<file path="config.mk">
export PLATFORM = ihp-sg13g2
export DESIGN_NAME = util_cpack2_timestamp
export DESIGN_NICKNAME = d
export VERILOG_FILES = /design/src/rtl/util_cpack2_timestamp.sv
export SDC_FILE = /design/constraint.sdc
export NUM_CORES = 2
export LEC_CHECK = 0
export BUFFER_PORTS_ARGS = -buffer_cell sg13g2_buf_2
export CAP_MARGIN = 40
export CORE_MARGIN = 20
export CORE_UTILIZATION = 53
export DETAILED_ROUTE_END_ITERATION = 8
export PLACE_DENSITY = 0.79
export SLEW_MARGIN = 20
export SYNTH_ARGS = -nofsm -noshare
export SYNTH_HDL_FRONTEND = slang
export SYNTH_SLANG_ARGS = --single-unit
export TNS_END_PERCENT = 1
</file>
<file path="constraint.sdc">
create_clock -name adc_clk -period 3.25 [get_ports adc_clk]
set_input_delay 0 -clock adc_clk [delete_from_list [all_inputs] [get_ports adc_clk]]
set_output_delay 0 -clock adc_clk [all_outputs]
set_load 0.05 [all_outputs]
</file>
<file path="src/rtl/util_cpack2_timestamp.sv">
// Packed-ADC FIFO that inserts a 64-bit timestamp header word ahead of every block of data words.
// Optional macro CPACK2_TIMESTAMP_DROP_FLAG_EN puts a sticky "words dropped" flag in header bit 63.
module util_cpack2_timestamp #(
  parameter int unsigned NUM_OF_CHANNELS     = 4,
  parameter int unsigned SAMPLES_PER_CHANNEL = 1,
  parameter int unsigned SAMPLE_DATA_WIDTH   = 16,
  parameter int unsigned FIFO_DEPTH          = 16
) (
  input  logic                                                          adc_clk,
  input  logic                                                          reset,
  input  logic                                                          xfer_req,
  input  logic [63:0]                                                   timestamp,
  input  logic [31:0]                                                   timestamp_every,
  input  logic                                                          s_axis_valid,
  input  logic [NUM_OF_CHANNELS*SAMPLES_PER_CHANNEL*SAMPLE_DATA_WIDTH-1:0] s_axis_data,
  output logic                                                          m_axis_valid,
  input  logic                                                          m_axis_ready,
  output logic [NUM_OF_CHANNELS*SAMPLES_PER_CHANNEL*SAMPLE_DATA_WIDTH-1:0] m_axis_data,
  output logic                                                          overflow
);

  localparam int unsigned W  = NUM_OF_CHANNELS * SAMPLES_PER_CHANNEL * SAMPLE_DATA_WIDTH;
  localparam int unsigned AW = $clog2(FIFO_DEPTH);
  localparam int unsigned CW = AW + 1;

  logic [W-1:0]  mem [FIFO_DEPTH];
  logic [AW-1:0] wr_ptr;
  logic [AW-1:0] rd_ptr;
  logic [CW-1:0] count;
  logic [31:0]   blk_cnt;
  logic [31:0]   every_q;
  logic          valid_q;
  logic          ovf_q;

  logic [31:0]   eff_every_c;
  logic [31:0]   blk_inc_c;
  logic [31:0]   blk_cnt_nxt_c;
  logic [CW-1:0] free_c;
  logic [CW-1:0] wr_num_c;
  logic [CW-1:0] count_nxt_c;
  logic [AW-1:0] wr_ptr_p1_c;
  logic [AW-1:0] wr_ptr_nxt_c;
  logic [AW-1:0] rd_ptr_nxt_c;
  logic          hdr_due_c;
  logic          space_ok_c;
  logic          wr_c;
  logic          drop_c;
  logic          pop_c;
  logic [W-1:0]  hdr_word_c;

  // Block length is re-sampled only while the counter sits at 0 (wrap, drop or idle).
  always_comb begin
    eff_every_c   = (blk_cnt == 32'd0) ? timestamp_every : every_q;
    hdr_due_c     = (eff_every_c != 32'd0) && (blk_cnt == 32'd0);
    free_c        = CW'(FIFO_DEPTH) - count;
    space_ok_c    = hdr_due_c ? (free_c >= CW'(2)) : (free_c != CW'(0));
    pop_c         = valid_q && m_axis_ready;
    wr_c          = xfer_req && s_axis_valid && space_ok_c;
    drop_c        = xfer_req && s_axis_valid && !space_ok_c;
    blk_inc_c     = blk_cnt + 32'd1;
    blk_cnt_nxt_c = blk_cnt;
    if (!xfer_req || drop_c || (eff_every_c == 32'd0)) begin
      blk_cnt_nxt_c = 32'd0;
    end else if (wr_c) begin
      blk_cnt_nxt_c = (blk_inc_c >= eff_every_c) ? 32'd0 : blk_inc_c;
    end
    wr_num_c      = wr_c ? (hdr_due_c ? CW'(2) : CW'(1)) : CW'(0);
    count_nxt_c   = count + wr_num_c - (pop_c ? CW'(1) : CW'(0));
    wr_ptr_p1_c   = wr_ptr + AW'(1);
    wr_ptr_nxt_c  = wr_ptr + AW'(wr_num_c);
    rd_ptr_nxt_c  = pop_c ? (rd_ptr + AW'(1)) : rd_ptr;
  end

  // Control state; space checks above use the occupancy before this cycle's pop.
  always_ff @(posedge adc_clk) begin
    if (reset) begin
      wr_ptr  <= '0;
      rd_ptr  <= '0;
      count   <= '0;
      blk_cnt <= '0;
      every_q <= '0;
      valid_q <= 1'b0;
      ovf_q   <= 1'b0;
    end else begin
      wr_ptr  <= wr_ptr_nxt_c;
      rd_ptr  <= rd_ptr_nxt_c;
      count   <= count_nxt_c;
      blk_cnt <= blk_cnt_nxt_c;
      every_q <= eff_every_c;
      valid_q <= (count_nxt_c != CW'(0));
      ovf_q   <= drop_c;
    end
  end

  // Storage; a header cycle writes two consecutive entries.
  always_ff @(posedge adc_clk) begin
    if (!reset && wr_c) begin
      if (hdr_due_c) begin
        mem[wr_ptr]      <= hdr_word_c;
        mem[wr_ptr_p1_c] <= s_axis_data;
      end else begin
        mem[wr_ptr] <= s_axis_data;
      end
    end
  end

`ifdef CPACK2_TIMESTAMP_DROP_FLAG_EN
  logic drop_flag;
  logic ts_msb_unused;

  assign ts_msb_unused = timestamp[63];

  // Sticky until the next header reports it.
  always_ff @(posedge adc_clk) begin
    if (reset) begin
      drop_flag <= 1'b0;
    end else if (drop_c) begin
      drop_flag <= 1'b1;
    end else if (wr_c && hdr_due_c) begin
      drop_flag <= 1'b0;
    end
  end

  assign hdr_word_c = W'({drop_flag, timestamp[62:0]});
`else
  assign hdr_word_c = W'(timestamp);
`endif

  assign m_axis_valid = valid_q;
  assign m_axis_data  = valid_q ? mem[rd_ptr] : '0;
  assign overflow     = ovf_q;

endmodule

</file>
==> key figures <==
Outcome
  – Status: finished, violations left
  – Violated checks: max-fanout violations

Floorplanning
  – Number of tapcells: 0
  – Starting Density: ~53%
  – Die Width: between 400 and 500 um
  – Die Span Y: 497.1 um
  – Core area: 207,100 sq um
  – # IOs: 231
  – Row cnt: 120
  – Die Footprint: about 250,000 sq um

STA
  – Setup violations, final: 0
  – Max-fanout violation count: 1
  – RSZ-0062 raised after global routing: true
  – Tcrit/Tclk final: 99.89%
  – Slew @ Worst Pin: between 500 and 600 ps
  – Pins Over Slew Limit: 0
  – Clk_skew: 13.06 ps
  – Slew margin rel.: just under 80%
  – Final worst path period need: 3246 ps
  – Setup slack after layout: about 3.6 ps
  – Hold Violations, Final: 0
  – Max Clk Rate: 308.0 MHz
  – Setup TNS: 0 ps

Power and ir drop
  – Clock share of power: 32.5%
  – Pwr/cell area: 313.1 nW/um^2
  – Peak VDD IR: 0.01528 V
  – Int Power: about 33,000 uW
  – Sequential power share: between 50 and 60%
  – Design Power: 41,190 uW
  – Leak pwr: 5.631 uW
  – Net Sw Frac: approximately a fifth
  – Comb pwr share: 14.0%
  – Sw Pwr: 8454 uW

Final layout
  – Area delta synth->final: 18.83%
  – Commonest cells after routing, fill and taps aside: nand2_1, dfrbpq_1, tiehi
  – Share of layout cells above drive strength 1: 7.104%
  – Diode count: 0
  – Cell area after layout: 131,600 sq um
  – Leading cell type in the layout, fill and taps excluded: nand2_1
  – Final Net Count: 8,249
  – Finished Layout Cells: about 8,000

GRT
  – Grt total ovfl: 0
  – Largest net degree at the start of global routing: 17
  – Global-route usage over all layers: roughly 15%
  – First-pass GRT wire length: 428,300 um
  – Initial antenna violation count: 0
  – Vias in the first global route: about 54,000

Synth
  – #FFs+latches synth: 1,107
  – Mapped Cells: 6,236
  – Mapped Area: between 100,000 and 150,000 sq um
  – Area share of and/or/nand/nor cells after synthesis: between 10% and 20%
  – Post-synthesis sequential area ratio: 49.00%
  – Xor-xnor portion of the synthesized cell area: 0.6033%
  – Mapped Avg Cell Area: ~18 sq um
  – Netlist cell types: 39
  – Syn. warnings: 1
  – Compound-Gate Fraction of Synth Area: approximately an eighth
  – Largest family of logic cells by synthesized area: simple AND/OR/NAND/NOR gates
  – Mux cell area share after synthesis: around 12%

Placement
  – DP Area: 119,400 sq um
  – Dpl ws: -71.41 ps
  – Hpwl dp: 217,100 um
  – IO Port Bufs: 230
  – DP Cell Count: 7,708
  – GP Congestion: 0.5275

Detailed routing
  – DRT iter0 DRCs: 5,271
  – Wire per inst: 36.04 um
  – Via count: 56,020
  – DRT Wirelength: 291,700 um
  – Avg Vias per Cell: 6.921
  – DRC viols: 0
  – Routed Antenna Nets: 0
  – TritonRoute pass-1 iters: 5

Clocking
  – Clock Path Buffers: 4
  – Clock Latency Late Sink: 420 ps
  – CTS tree: built
  – Total CTS buffers: about 190
  – Reg clk slew, reported paths: 20 ps
  – Clock root cell: buf_16
  – Sinks on Clock Net: 1,107
  – H-tree levels: 5

Setup path
  – Critical Path AT: 3550 ps
  – Critical R2R Launch: blk_cnt[4]$_SDFFE_PP0P_
  – Worst R2R Setup Slack: 140 ps
  – Crit Path Category: in -> reg
  – CP startpoint kind: primary input
  – Max FO, Critical Path: 8
  – CP endpoint kind: flop
  – Worst r2r dst: mem[10][60]$_DFFE_PP_
  – R2R depth: 16
  – Worst path required time: 3550 ps

Job
  – Maxcap violations: 0

Worst hold path
  – WHS Endpoint: mem[3][33]$_DFFE_PP_
  – Min-delay src: timestamp[33]
  – Worst Hold Class: in -> reg
  – Hold-critical path depth: 4
[per-layer routing]
layer	global-route usage (%)	part of all wire, %	wire (um)	vias up
Metal3	22.27	42	122900	3818
Metal2	35.61	46	135300	26300
Metal5	0.05150	0.39	1140	-
Metal1	-	-	-	25780
Metal4	2.082	11	32340	116
[power by group through the flow]
stage | clock network, uW | registers, uW | logic, uW
6_report | 13400 | 22000 | 5770
5_1_grt | 13800 | 22100 | 6200
4_1_cts | 13300 | 22000 | 5690
3_5_place_dp | 0 | 22100 | 5490
3_3_place_gp | 0 | 22100 | 5340
2_1_floorplan | 0 | 21800 | 4090
[critical path, stage by stage]
cell,delay (ps)
dlygate4sd3_1,380
buf_2,90
nor4_1,250
nand4_1,290
o21ai_1,280
nor2_2,90
a221oi_1,160
buf_2,140
buf_1,130
buf_2,160
nand2_1,170
nor2b_1,240
buf_1,340
buf_1,250
a22oi_1,120
dlygate4sd3_1,410
nand2_1,30
[state kept, by name, summed over array words and instances, names as in the netlist, named ones only]
signal / cells
blk_cnt: 32
count: 5
every_q: 32
m_axis_valid: 1
mem: 1024
overflow: 1
rd_ptr: 4
wr_ptr: 4
[synth_stat cells, drive strengths merged]
cell type  instances  share of area [%]
a21o              13               0.15
a21oi             84               0.70
a221oi            11               0.14
a22oi            981                9.6
and2              89               0.73
and3              14               0.16
and4              10               0.13
buf              839                8.0
dfrbpq          1107                 49
inv               90               0.44
mux2              73                1.2
mux4             320                 11
nand2           1809                 12
nand2b            78               0.64
nand3             69               0.57
nand3b             8              0.092
nand4             23               0.23
nor2             117               0.81
nor2b             26               0.21
nor3              35               0.31
nor4              43               0.53
o21ai            323                2.6
or2               18               0.15
or3                3              0.034
or4                6              0.079
tiehi              1             0.0066
xnor2             25               0.33
xor2              21               0.28
[metrics by stage]
stage | util, % | hold slack, ps
global route | 63.54 | 8.062
global placement | 57.68 | 175.5
floorplan | - | 97.85
CTS | 63.50 | 5.672
detailed placement | 57.68 | 179.7
finish | 63.54 | 100.9
[worst max-delay path by stage]
stage / startpoint / end / slack [ps] / cells past startpoint
floorplan: blk_cnt[0]$_SDFFE_PP0P_ / blk_cnt[25]$_SDFFE_PP0P_ / 1040 / 20
global placement: timestamp_every[8] / mem[5][28]$_DFFE_PP_ / -100 / 15
detailed placement: timestamp_every[8] / mem[5][29]$_DFFE_PP_ / -70 / 15
CTS: timestamp_every[26] / mem[4][45]$_DFFE_PP_ / 20 / 17
global route: timestamp_every[26] / mem[15][27]$_DFFE_PP_ / -40 / 17
finish: timestamp_every[26] / mem[0][31]$_DFFE_PP_ / 4 / 17
[repair_timing]
action	CTS	global route
hold buffers	183	0
setup endpoints to repair	0	300
setup buffers	0	3
resized for setup	0	14
endpoints found under the hold margin	653	0
[layout make-up]
cell class                 instances  area, sq um
clock buffer                     200         9072
fill                            9707        75490
inverter                          90        489.9
multi-input combinational       4199        47230
sequential                      1107        54230
tie                             1107         8034
timing repair buffer            1391        12510
[logic make-up (layout without fill, tap and decap cells)]
logic type	count (synthesis)	in the layout
buffers and inverters	929	1681
AOI/OAI and AO/OA	1412	1412
and+or+nand+nor	2348	2348
muxes	393	393
xor gates and xnor gates	46	46
DFF	1107	1107
other	1	1107
No activity file was read; power rests on OpenSTA's default activity.
